**config.mk**
```make
export PLATFORM = ihp-sg13g2
export DESIGN_NAME = traffic_intersection_ctrl
export DESIGN_NICKNAME = d
export VERILOG_FILES = /design/src/rtl/traffic_intersection_ctrl.sv
export SDC_FILE = /design/constraint.sdc
export NUM_CORES = 1
export LEC_CHECK = 0
export ABC_CLOCK_PERIOD_IN_PS = 1100
export BUFFER_PORTS_ARGS = -buffer_cell sg13g2_buf_2
export CORE_AREA = 18 18 81 84
export DETAILED_ROUTE_END_ITERATION = 8
export DIE_AREA = 0 0 99 102
export GPL_TIMING_DRIVEN = 0
export PLACE_DENSITY = 0.69
export SLEW_MARGIN = 20
export SYNTH_ARGS = -nofsm -noshare
export SYNTH_HDL_FRONTEND = slang
export SYNTH_SLANG_ARGS = --single-unit
```
**constraint.sdc**
```tcl
create_clock -name clk -period 1.1 [get_ports clk]
set_clock_uncertainty 0.05 [all_clocks]
set_input_delay 0 -clock clk [delete_from_list [all_inputs] [get_ports clk]]
set_output_delay 0 -clock clk [all_outputs]
set_load 0.05 [all_outputs]
```
**src/rtl/traffic_intersection_ctrl.sv**
```systemverilog
// traffic_intersection_ctrl
//   Phase sequencer for a main/side road intersection with a pedestrian
//   crossing. Main road rests on green; latched side-sensor and pedestrian
//   requests break the main phase once the minimum green has been served.
//   All-red clearance separates every pair of conflicting phases.
//
// Ports
//   clk            system clock, rising edge
//   reset          asynchronous, active-high; clears all state
//   side_req       side-road vehicle sensor (level or pulse)
//   ped_req        pedestrian button (any-width pulse)
//   main_r/y/g     main road lamps
//   side_r/y/g     side road lamps
//   walk           pedestrian walk lamp
//   phase          current state encoding
//
// State table
//   state    | meaning
//   MAIN_G   | main green, side red; holds until min green served and a request is pending
//   MAIN_Y   | main yellow
//   RED_A    | all-red clearance after main phase
//   SIDE_G   | side green
//   SIDE_Y   | side yellow
//   RED_B    | all-red clearance before main green / walk (reset state)
//   PED_WALK | walk lamp on, both roads red
module traffic_intersection_ctrl #(
  parameter int CNT_W      = 8,
  parameter int MAIN_MIN   = 10,
  parameter int SIDE_GREEN = 6,
  parameter int YELLOW     = 3,
  parameter int ALLRED     = 2,
  parameter int WALK       = 4
) (
  input  logic       clk,
  input  logic       reset,
  input  logic       side_req,
  input  logic       ped_req,
  output logic       main_r,
  output logic       main_y,
  output logic       main_g,
  output logic       side_r,
  output logic       side_y,
  output logic       side_g,
  output logic       walk,
  output logic [2:0] phase
);

  typedef enum logic [2:0] {
    MAIN_G   = 3'd0,
    MAIN_Y   = 3'd1,
    RED_A    = 3'd2,
    SIDE_G   = 3'd3,
    SIDE_Y   = 3'd4,
    RED_B    = 3'd5,
    PED_WALK = 3'd6
  } state_t;

  state_t           state;
  state_t           next_state;
  logic [CNT_W-1:0] timer;
  logic [CNT_W-1:0] timer_next;
  logic             timer_done;
  logic             entry;
  logic             side_pending;
  logic             ped_pending;

  // Timer load value on entry: duration minus one, so the state lasts
  // exactly its duration when it exits on the terminal count.
  function automatic logic [CNT_W-1:0] duration_m1(input state_t s);
    case (s)
      MAIN_G:   duration_m1 = CNT_W'(MAIN_MIN - 1);
      MAIN_Y:   duration_m1 = CNT_W'(YELLOW - 1);
      RED_A:    duration_m1 = CNT_W'(ALLRED - 1);
      SIDE_G:   duration_m1 = CNT_W'(SIDE_GREEN - 1);
      SIDE_Y:   duration_m1 = CNT_W'(YELLOW - 1);
      PED_WALK: duration_m1 = CNT_W'(WALK - 1);
      default:  duration_m1 = CNT_W'(ALLRED - 1);
    endcase
  endfunction

  always_comb begin
    next_state = state;
    timer_done = (timer == '0);
    case (state)
      MAIN_G:   if (timer_done && (side_pending || ped_pending)) next_state = MAIN_Y;
      MAIN_Y:   if (timer_done) next_state = RED_A;
      RED_A:    if (timer_done) next_state = side_pending ? SIDE_G : PED_WALK;
      SIDE_G:   if (timer_done) next_state = SIDE_Y;
      SIDE_Y:   if (timer_done) next_state = RED_B;
      RED_B:    if (timer_done) next_state = ped_pending ? PED_WALK : MAIN_G;
      PED_WALK: if (timer_done) next_state = RED_B;
      default:  next_state = RED_B;  // unused encoding recovers to clearance
    endcase

    entry = (next_state != state);
    if (entry)
      timer_next = duration_m1(next_state);
    else if (timer_done)
      timer_next = '0;
    else
      timer_next = timer - CNT_W'(1);
  end

  always_ff @(posedge clk or posedge reset) begin
    if (reset) begin
      state        <= RED_B;
      timer        <= CNT_W'(ALLRED - 1);
      side_pending <= 1'b0;
      ped_pending  <= 1'b0;
      main_r       <= 1'b1;
      main_y       <= 1'b0;
      main_g       <= 1'b0;
      side_r       <= 1'b1;
      side_y       <= 1'b0;
      side_g       <= 1'b0;
      walk         <= 1'b0;
    end else begin
      state <= next_state;
      timer <= timer_next;

      // Clear on entry wins over a same-edge set; requests are ignored while
      // the phase that would serve them is already running.
      if (entry && next_state == SIDE_G)
        side_pending <= 1'b0;
      else if (side_req && state != SIDE_G && state != SIDE_Y)
        side_pending <= 1'b1;

      if (entry && next_state == PED_WALK)
        ped_pending <= 1'b0;
      else if (ped_req && state != PED_WALK)
        ped_pending <= 1'b1;

      // Lamps decoded from next_state so they update on the same edge as state.
      main_g <= (next_state == MAIN_G);
      main_y <= (next_state == MAIN_Y);
      main_r <= !(next_state == MAIN_G || next_state == MAIN_Y);
      side_g <= (next_state == SIDE_G);
      side_y <= (next_state == SIDE_Y);
      side_r <= !(next_state == SIDE_G || next_state == SIDE_Y);
      walk   <= (next_state == PED_WALK);
    end
  end

  assign phase = state;

endmodule

```
==> flow_metrics.env, run 1 <==
export IMPL_die_y_um=102
export IMPL_reg2reg_slack_ns=-0.22
export IMPL_cp_start_kind="flop"
export IMPL_synth_xor_area_share_pct=2.358
export IMPL_synth_ff_type="dfrbpq_1"
export IMPL_period_share_pct=119.8
export IMPL_max_stage_delay_ns=0.23
export IMPL_regArea_um2=988.8
export IMPL_taps=0
export IMPL_die_w_um=99
export IMPL_detail_route_antenna_nets=0
export IMPL_synth_compound_area_share_pct=16.79
export IMPL_synth_comb_area_leader="simple AND/OR/NAND/NOR gates"
export IMPL_num_antenna_cells=0
export IMPL_multiInputGateArea_um2=814.7
export IMPL_synth_area_leaders="dfrbpq_1 (53%), o21ai_1 (5.9%), a21oi_1 (5.4%)"
export IMPL_finalHoldViolations=0
export IMPL_layout_cells_non_filler=164
export IMPL_fillers=217
export IMPL_area_growth_pct=30.75
export IMPL_synth_largest_area_cell="dfrbpq_1"
export IMPL_synthSimpleGateAreaFrac_pct=22.40
export IMPL_crit_start="timer[3]"
export IMPL_coreArea_um2=4010
export IMPL_crit_reg2reg_capture="ped_pending"
export IMPL_synth_area_um2=1847
export IMPL_hold_path_class="in2async"
export IMPL_io_buffers=13
export IMPL_ios=14
export IMPL_dr_pass1_iters=4
export IMPL_seq_area_frac_synth_pct=53.05
export IMPL_drt_total_wl_um=3733
export IMPL_yosysUniqueCellTypes=27
export IMPL_rows=17
export IMPL_design_die_area_um2=10100
export IMPL_outcome="finished with violations"
export IMPL_grt_overflow_total=0
export IMPL_cts_tree="done"
export IMPL_relSlewSlack_pct=90.87
export IMPL_dp_final_hpwl_um=2397
export IMPL_wl_per_cell_um=22.76
export IMPL_syn_nets=117
export IMPL_crit_fanout=6
export IMPL_rsz0062_at_grt="true"
export IMPL_endpoint_kind="flop"
export IMPL_timing_rr_start="timer[3]"
export IMPL_rr_worst_depth=8
export IMPL_path_depth=8
export IMPL_synth_seq_cells=20
export IMPL_critPathRequiredTime_ns=1.12
export IMPL_grt_pass1_vias=1011
export IMPL_place_congestion=0.4779
export IMPL_powerDensity_nw_per_um2=1300
export IMPL_setup_viol_count_final=19
export IMPL_htreeDepth=2
export IMPL_fin_nets=168
export IMPL_clock_sinks=20
export IMPL_drc=0
export IMPL_fin_total_pwr_w=0.003139
export IMPL_worst_setup_hold_path_clk_slew_ns=0.07
export IMPL_crit_slowest_cell="or4_1"
export IMPL_grt_pass1_wl_um=6076
export IMPL_cts_root_buf="buf_2"
export IMPL_start_util_pct=46.06
export IMPL_slew_violations=0
export IMPL_path_buf_inv=2
export IMPL_clk_latency_ns=0.19
export IMPL_post_synth_top_count_cell="dfrbpq_1"
export IMPL_crit_path_end="ped_pending"
export IMPL_synthMuxAreaShare_pct=0.9824
export IMPL_drv_fanout=0
export IMPL_cp_top_family="simple AND/OR/NAND/NOR gates"
export IMPL_cts_buffers_inserted=5
export IMPL_via_per_inst=6.018
export IMPL_fin_ws_ns=-0.2182
export IMPL_ir_worst_vdd_uv=11870
export IMPL_synthTopCellsByCount="dfrbpq_1 (20), nor2_1 (12), o21ai_1 (12)"
export IMPL_regMostFlops="timer"
export IMPL_dpl_cell_count=133
export IMPL_clock_path_buffers=2
export IMPL_yosys_warnings=1
export IMPL_grtUsageTotal_pct=5.476
export IMPL_p_leak_nw=114.1
export IMPL_fin_util_pct=60.23
export IMPL_drive_above_1_share_pct=27.44
export IMPL_antenna_found_initial=0
export IMPL_crit_chain="or2_1 > or4_1 > buf_8 > buf_1 > mux2_1 > o21ai_1 > and3_1 > a21oi_2"
export IMPL_violations="negative setup slack"
export IMPL_synth_top_area_share_pct=53.05
export IMPL_vias=987
export IMPL_critPathArrivalTime_ns=1.33
export IMPL_largest_reg_flops=8
export IMPL_critical_path_class="reg2reg"
export IMPL_synth_cells=113
export IMPL_fmax_ghz=0.7586
export IMPL_cap_viol_max_count=0
export IMPL_grt_max_degree=9
export IMPL_syn_area_per_cell_um2=16.35
export IMPL_drt_initial_drc_count=110
export IMPL_worst_pin_slew_ns=0.2290
export IMPL_period_needed_ns=1.318
[worst min-delay path by stage]
stage	startpoint	endpoint	slack (ns)	depth (start not counted)
floorplan	side_req	side_pending	0.07	2
global placement	side_req	side_pending	0.14	3
detailed placement	side_req	side_pending	0.14	3
CTS	reset	timer[1]	0.16	3
global route	reset	timer[1]	0.16	3
finish	reset	timer[1]	0.15	3
[worst reg2reg max path, stage delays in order (launching register included)]
cell and delay [ns]:
dfrbpq_1 0.19, or2_1 0.14, or4_1 0.23, buf_8 0.09, buf_1 0.07, mux2_1 0.12
o21ai_1 0.07, and3_1 0.17, a21oi_2 0.06
[routing by layer]
metal	GRT usage (%)	wire [um]	vias to the layer above
Metal4	0	150	0
Metal2	13.68	1974	452
Metal3	8.696	1608	34
Metal5	0	0	-
Metal1	-	-	501
[per-stage QoR]
| step | hold WS [ns] | worst slack [ns] | cell area, um^2 | TNS, ns |
|---|---|---|---|---|
| after floorplan | 0.06909 | -0.06258 | 1863 | -0.1532 |
| after global placement | 0.1410 | -0.2204 | 1981 | -1.755 |
| after detailed placement | 0.1421 | -0.3198 | 2032 | -2.589 |
| after CTS | 0.1573 | -0.2100 | 2371 | -1.860 |
| after global routing | 0.1566 | -0.3333 | 2415 | -4.077 |
| final | 0.1464 | -0.2182 | 2415 | -2.080 |
[logic make-up after synthesis]
family | after synthesis
AND/OR/NAND/NOR | 46
AO/OA/AOI/OAI | 31
multiplexers | 1
flip-flops | 20
XOR/XNOR | 3
buffers and inverters | 12
[what timing repair did]
item / 4_1_cts / 5_1_grt
hold buffers: 2 / 0
pin swaps: 18 / 9
setup endpoints to repair: 14 / 20
endpoints found under the hold margin: 2 / 0
resized for setup: 21 / 6
setup buffers: 22 / 4
[where the power goes]
group | internal (W) | switching (W)
registers | 0.00130 | 0.0000804
logic | 0.000650 | 0.000845
clock network | 0.000111 | 0.000150
total | 0.00206 | 0.00108
[placed cells by master, fill, tap and decap left out, types with 2 or more instances in the layout]
| master | count |
|---|---|
| a21o_1 | 2 |
| a21oi_1 | 9 |
| a21oi_2 | 3 |
| a221oi_1 | 2 |
| a22oi_1 | 3 |
| and2_1 | 2 |
| buf_1 | 23 |
| buf_2 | 24 |
| buf_8 | 6 |
| dfrbpq_1 | 15 |
| dfrbpq_2 | 5 |
| dlygate4sd3_1 | 2 |
| inv_1 | 7 |
| nand2_1 | 10 |
| nand2b_1 | 2 |
| nand3_1 | 3 |
| nand3b_1 | 2 |
| nor2_1 | 10 |
| nor2_2 | 2 |
| o21ai_1 | 12 |
| or2_1 | 7 |
| xor2_1 | 2 |
[area by class of cell]
type,count,area share [%]
sequential,20,40.95
buffer,4,1.878
inverter,7,1.578
multi-input combinational,81,33.73
clock buffer,7,2.479
timing repair buffer,45,19.38
Note: power is estimated with default switching activity, not from simulation.
==> run 2, diff against run 1 <==
CORE_AREA = 24 24 87 90   (was 18 18 81 84)
DIE_AREA = 0 0 111 114   (was 0 0 99 102)
TNS_END_PERCENT = 100   (was not set)
==> run 2 against run 1 <==
Compared with the run above: the flow still finishes with violations (negative setup slack); count of clock-buffer cells in the layout is the same; design area grew 1.3%; register-to-register slack is essentially flat; sequential power is essentially flat; critical path type unchanged.
==> flow_metrics.env, run 2 (synthesis results as in run 1) <==
export IMPL_grt_max_degree=9
export IMPL_drv_fanout=0
export IMPL_worst_pin_slew_ns=0.2256
export IMPL_outcome="finished with violations"
export IMPL_clock_sinks=20
export IMPL_num_antenna_cells=0
export IMPL_dp_final_hpwl_um=2450
export IMPL_grtUsagemetal4_pct=0.3085
export IMPL_rows=16
export IMPL_crit_reg2reg_capture="main_g"
export IMPL_multiInputGateArea_um2=820.1
export IMPL_powerDensity_nw_per_um2=1324
export IMPL_reg2reg_slack_ns=-0.22
export IMPL_ios=14
export IMPL_largest_reg_flops=8
export IMPL_grt_pass1_wl_um=6422
export IMPL_crit_fanout=6
export IMPL_net_switching_power_w=0.001133
export IMPL_endpoint_kind="flop"
export IMPL_cts_buffers_inserted=5
export IMPL_crit_start="timer[2]"
export IMPL_cap_viol_max_count=0
export IMPL_io_buffers=13
export IMPL_place_congestion=0.4625
export IMPL_htreeDepth=2
export IMPL_critPathArrivalTime_ns=1.36
export IMPL_setup_viol_count_final=18
export IMPL_period_share_pct=120.0
export IMPL_slew_violations=0
export IMPL_wl_metal2_um=2294
export IMPL_switching_share_pct=35.00
export IMPL_grt_overflow_total=0
export IMPL_critPathRequiredTime_ns=1.14
export IMPL_intPower_w=0.002104
export IMPL_rsz0062_at_grt="true"
export IMPL_drive_above_1_share_pct=29.34
export IMPL_layout_common_cells="buf_1 (25), buf_2 (25), dfrbpq_1 (15)"
export IMPL_wl_per_cell_um=24.86
export IMPL_hold_path_class="in2async"
export IMPL_cts_tree="done"
export IMPL_fmax_ghz=0.7576
export IMPL_p_leak_nw=102.2
export IMPL_cp_start_kind="flop"
export IMPL_timing_rr_start="timer[2]"
export IMPL_rr_worst_depth=9
export IMPL_crit_path_end="main_g"
export IMPL_whs_ns=0.1424
export IMPL_ir_worst_vdd_uv=11600
export IMPL_relSlewSlack_pct=91.00
export IMPL_antenna_found_initial=0
export IMPL_clk_latency_ns=0.21
export IMPL_violations="negative setup slack"
export IMPL_grt_use_metal2_pct=13.11
export IMPL_dr_pass1_iters=4
export IMPL_drt_initial_drc_count=97
export IMPL_coreArea_um2=3803
export IMPL_drc=0
export IMPL_grtUsageTotal_pct=4.741
export IMPL_vias=1038
export IMPL_via_per_inst=6.216
export IMPL_grt_pass1_vias=1027
export IMPL_worst_setup_hold_path_clk_slew_ns=0.06
export IMPL_drt_total_wl_um=4151
export IMPL_design_die_area_um2=12650
export IMPL_fillers=187
export IMPL_period_needed_ns=1.320
export IMPL_fin_util_pct=64.31
export IMPL_critical_path_class="reg2reg"
export IMPL_detail_route_antenna_nets=0
export IMPL_regArea_um2=988.8
export IMPL_start_util_pct=48.57
export IMPL_busiest_layer="Metal2"
export IMPL_taps=0
export IMPL_regMostFlops="timer"
export IMPL_die_w_um=111
export IMPL_die_y_um=114
export IMPL_power_frac_clock_pct=8.5
export IMPL_cts_root_buf="buf_2"
export IMPL_finalHoldViolations=0
export IMPL_metal3_usage_pct=6.508
export IMPL_wl_metal4_um=306
export IMPL_clock_path_buffers=2
export IMPL_seq_power_share_pct=42.6
export IMPL_metal3_length_um=1550
export IMPL_fin_nets=171
export IMPL_p_comb_share_pct=48.9
export IMPL_fin_ws_ns=-0.2199
export IMPL_area_growth_pct=32.42
==> run 2: cell type report <==
cell class,instances,area share [%]
multi-input cells,81,33.53
clock buffers,7,2.448
flip-flops and latches,20,40.43
inverters,7,1.632
repair buffers,47,19.73
plain buffers,5,2.226
==> run 2: power by group through the flow <==
stage	clock network, W	logic [W]	registers (W)
2_1_floorplan	0	0.000730	0.00149
3_3_place_gp	0	0.00107	0.00139
5_1_grt	0.000314	0.00171	0.00140
3_5_place_dp	0	0.00112	0.00140
4_1_cts	0.000283	0.00135	0.00137
6_report	0.000276	0.00158	0.00138
==> run 2: worst min path at each step <==
| stage | from | end | slack, ns | cells after the start |
|---|---|---|---|---|
| CTS | reset | timer[3] | 0.13 | 3 |
| detailed placement | side_req | side_pending | 0.14 | 3 |
| finish | reset | timer[3] | 0.14 | 3 |
| floorplan | side_req | side_pending | 0.07 | 2 |
| global placement | side_req | side_pending | 0.14 | 3 |
| global route | reset | timer[3] | 0.13 | 3 |
==> run 2: timing repair <==
action / 4_1_cts / 5_1_grt
gates resized for setup: 13 / 16
setup buffers: 21 / 6
endpoints found under the setup margin: 16 / 20
hold buffers: 2 / 0
hold endpoints to repair: 2 / 0
pin swaps: 13 / 8
==> run 2: through the flow <==
step	power, W	cell area, um^2	cells	TNS [ns]	setup WS (ns)
final	0.003238	2446	167	-1.944	-0.2199
after global routing	0.003416	2446	167	-3.579	-0.3174
after CTS	0.003011	2328	162	-1.264	-0.1716
after detailed placement	0.002513	2032	133	-2.364	-0.2807
after global placement	0.002463	1981	126	-1.589	-0.2180
after floorplan	0.002216	1863	113	-0.1532	-0.06258
==> run 2: per-layer routing <==
metal	vias to the layer above	share of wire (%)
Metal1	509	-
Metal2	483	55
Metal3	46	37
Metal4	0	7.4
Metal5	-	0
==> run 2: critical path, stage by stage, from the launching register on <==
cell	delay (ns)
dfrbpq_2	0.19
or2_1	0.13
or4_1	0.23
buf_8	0.09
nor2_2	0.06
a22oi_1	0.11
buf_2	0.12
buf_1	0.08
nor2_2	0.06
and2_1	0.08
==> run 3, diff against run 2 <==
GPL_TIMING_DRIVEN = 1   (was 0)
PLACE_DENSITY = 0.72   (was 0.69)
==> run 3 against run 2 <==
Compared with the run above: the flow still finishes with violations (negative setup slack); count of clock-buffer cells in the layout up 1; critical path depth fell by 2; worst setup slack lost 0.022 ns; maximum frequency is 1.6% lower; non-clock buffer count increased by 5; largest power group unchanged.
==> flow_metrics.env, run 3 (synthesis results as in run 1) <==
export IMPL_outcome="finished with violations"
export IMPL_violations="negative setup slack"
export IMPL_slew_violations=0
export IMPL_worst_setup_hold_path_clk_slew_ns=0.06
export IMPL_critPathArrivalTime_ns=1.36
export IMPL_rows=16
export IMPL_layout_cells_non_filler=173
export IMPL_period_share_pct=122.0
export IMPL_timing_rr_start="timer[6]"
export IMPL_powerDensity_nw_per_um2=1277
export IMPL_fin_util_pct=64.12
export IMPL_fin_area_um2=2439
export IMPL_cap_viol_max_count=0
export IMPL_final_setup_tns_ns=-2.219
export IMPL_clock_path_buffers=2
export IMPL_io_buffers=13
export IMPL_crit_start="timer[6]"
export IMPL_crit_slowest_cell="or4_1"
export IMPL_endpoint_kind="flop"
export IMPL_design_die_area_um2=12650
export IMPL_taps=0
export IMPL_coreArea_um2=3803
export IMPL_grtUsageTotal_pct=4.265
export IMPL_drive_above_1_share_pct=24.28
export IMPL_cts_buffers_inserted=5
export IMPL_rr_worst_depth=7
export IMPL_wl_metal2_um=2084
export IMPL_fillers=188
export IMPL_clock_sinks=20
export IMPL_die_y_um=114
export IMPL_fmax_ghz=0.7454
export IMPL_die_w_um=111
export IMPL_ios=14
export IMPL_drc=0
export IMPL_detail_route_antenna_nets=0
export IMPL_fin_nets=176
export IMPL_drt_initial_drc_count=136
export IMPL_cp_start_kind="flop"
export IMPL_dp_final_hpwl_um=2700
export IMPL_wl_metal4_um=371
export IMPL_num_antenna_cells=0
export IMPL_mostFrequentLayoutCell="buf_1"
export IMPL_dpl_cell_count=154
export IMPL_setup_viol_count_final=18
export IMPL_seq_power_share_pct=44.9
export IMPL_crit_fanout=5
export IMPL_rsz0062_at_grt="true"
export IMPL_cts_root_buf="buf_2"
export IMPL_p_comb_share_pct=46.1
export IMPL_start_util_pct=48.57
export IMPL_antenna_found_initial=0
export IMPL_relSlewSlack_pct=90.82
export IMPL_clk_latency_ns=0.20
export IMPL_p_leak_nw=100.7
export IMPL_intPower_w=0.002025
export IMPL_via_per_inst=6.231
export IMPL_whs_ns=0.06162
export IMPL_fin_ws_ns=-0.2416
export IMPL_regMostFlops="timer"
export IMPL_net_switching_power_w=0.001088
export IMPL_place_congestion=0.4539
export IMPL_dpl_cell_area_um2=2170
export IMPL_crit_chain="or2_1 > or4_1 > buf_1 > o21ai_1 > o21ai_1 > a221oi_1 > a221oi_1"
export IMPL_max_stage_delay_ns=0.31
export IMPL_power_frac_clock_pct=9.0
export IMPL_finalHoldViolations=0
export IMPL_period_needed_ns=1.342
export IMPL_dr_pass1_iters=4
export IMPL_grt_pass1_wl_um=5846
export IMPL_ir_worst_vdd_uv=16160
export IMPL_critical_path_class="reg2reg"
export IMPL_layout_common_cells="buf_1 (37), buf_2 (23), dfrbpq_1 (16)"
export IMPL_drv_fanout=0
export IMPL_htreeDepth=2
export IMPL_highest_layer="Metal5"
export IMPL_worst_pin_slew_ns=0.2302
export IMPL_grt_max_degree=9
export IMPL_grt_pass1_vias=950
export IMPL_wl_per_cell_um=22.11
export IMPL_largest_reg_flops=8
export IMPL_vias=1078
export IMPL_hold_path_class="in2async"
export IMPL_metal3_length_um=1351
export IMPL_cts_tree="done"
export IMPL_switching_share_pct=34.96
export IMPL_drt_total_wl_um=3825
export IMPL_grt_overflow_total=0
export IMPL_area_growth_pct=32.02
export IMPL_critPathRequiredTime_ns=1.11
run 3: cell types whose count changed in the layout (fill, tap and decap cells not counted), moves of 2 or more:
cell,delta
a21oi_1,-3
a21oi_2,+3
buf_1,+12
buf_2,-2
buf_8,-3
nor2_1,+2
nor2_2,-2
run 3: final timing paths:
| kind | end | slack (ns) |
|---|---|---|
| worst max-delay path | timer[1] | -0.24 |
| worst min-delay path | timer[4] | 0.06 |
| worst max register to register | timer[1] | -0.24 |
| worst min register to register | timer[0] | 0.29 |
| max in group asynchronous | phase[1] | 0.64 |
| min in group clk | timer[0] | 0.29 |
run 3: layout make-up:
| class | count | area (um^2) | share of cell area (%) |
|---|---|---|---|
| clock buffers | 8 | 67.13 | 2.753 |
| multi-input cells | 81 | 832.8 | 34.15 |
| flip-flops and latches | 20 | 987.0 | 40.48 |
| repair buffers | 57 | 513.5 | 21.06 |
| inverters | 7 | 38.10 | 1.563 |
run 3: worst max-delay path, delay by kind of cell (launching register included):
kind / cells / cell delay, ns
and+or+nand+nor: 2 / 0.45
DFF: 1 / 0.19
buffers and inverters: 1 / 0.11
AOI/OAI and AO/OA: 4 / 0.42
run 3: what timing repair did:
action	4_1_cts	5_1_grt
setup buffers	7	8
pin swaps	5	17
hold buffers	2	0
endpoints found under the setup margin	16	19
resized for setup	6	14
hold endpoints to repair	2	0
cloned	0	0
run 3: layer usage:
layer,GRT usage (%),vias up
Metal1,-,520
Metal2,12.65,474
Metal3,5.428,79
Metal4,0,5
Metal5,0,-
run 3: per-stage QoR:
stage	worst slack (ns)	power, W
2_1_floorplan	-0.06258	0.002216
3_3_place_gp	-0.1401	0.002581
3_5_place_dp	-0.1668	0.002611
4_1_cts	-0.1806	0.002973
5_1_grt	-0.3030	0.003295
6_report	-0.2416	0.003114
run 3: power groups by stage:
stage	logic, W	registers (W)	clock network (W)
6_report	0.00143	0.00140	0.000281
4_1_cts	0.00129	0.00139	0.000289
3_3_place_gp	0.00118	0.00140	0
2_1_floorplan	0.000730	0.00149	0
3_5_place_dp	0.00120	0.00141	0
5_1_grt	0.00157	0.00142	0.000312
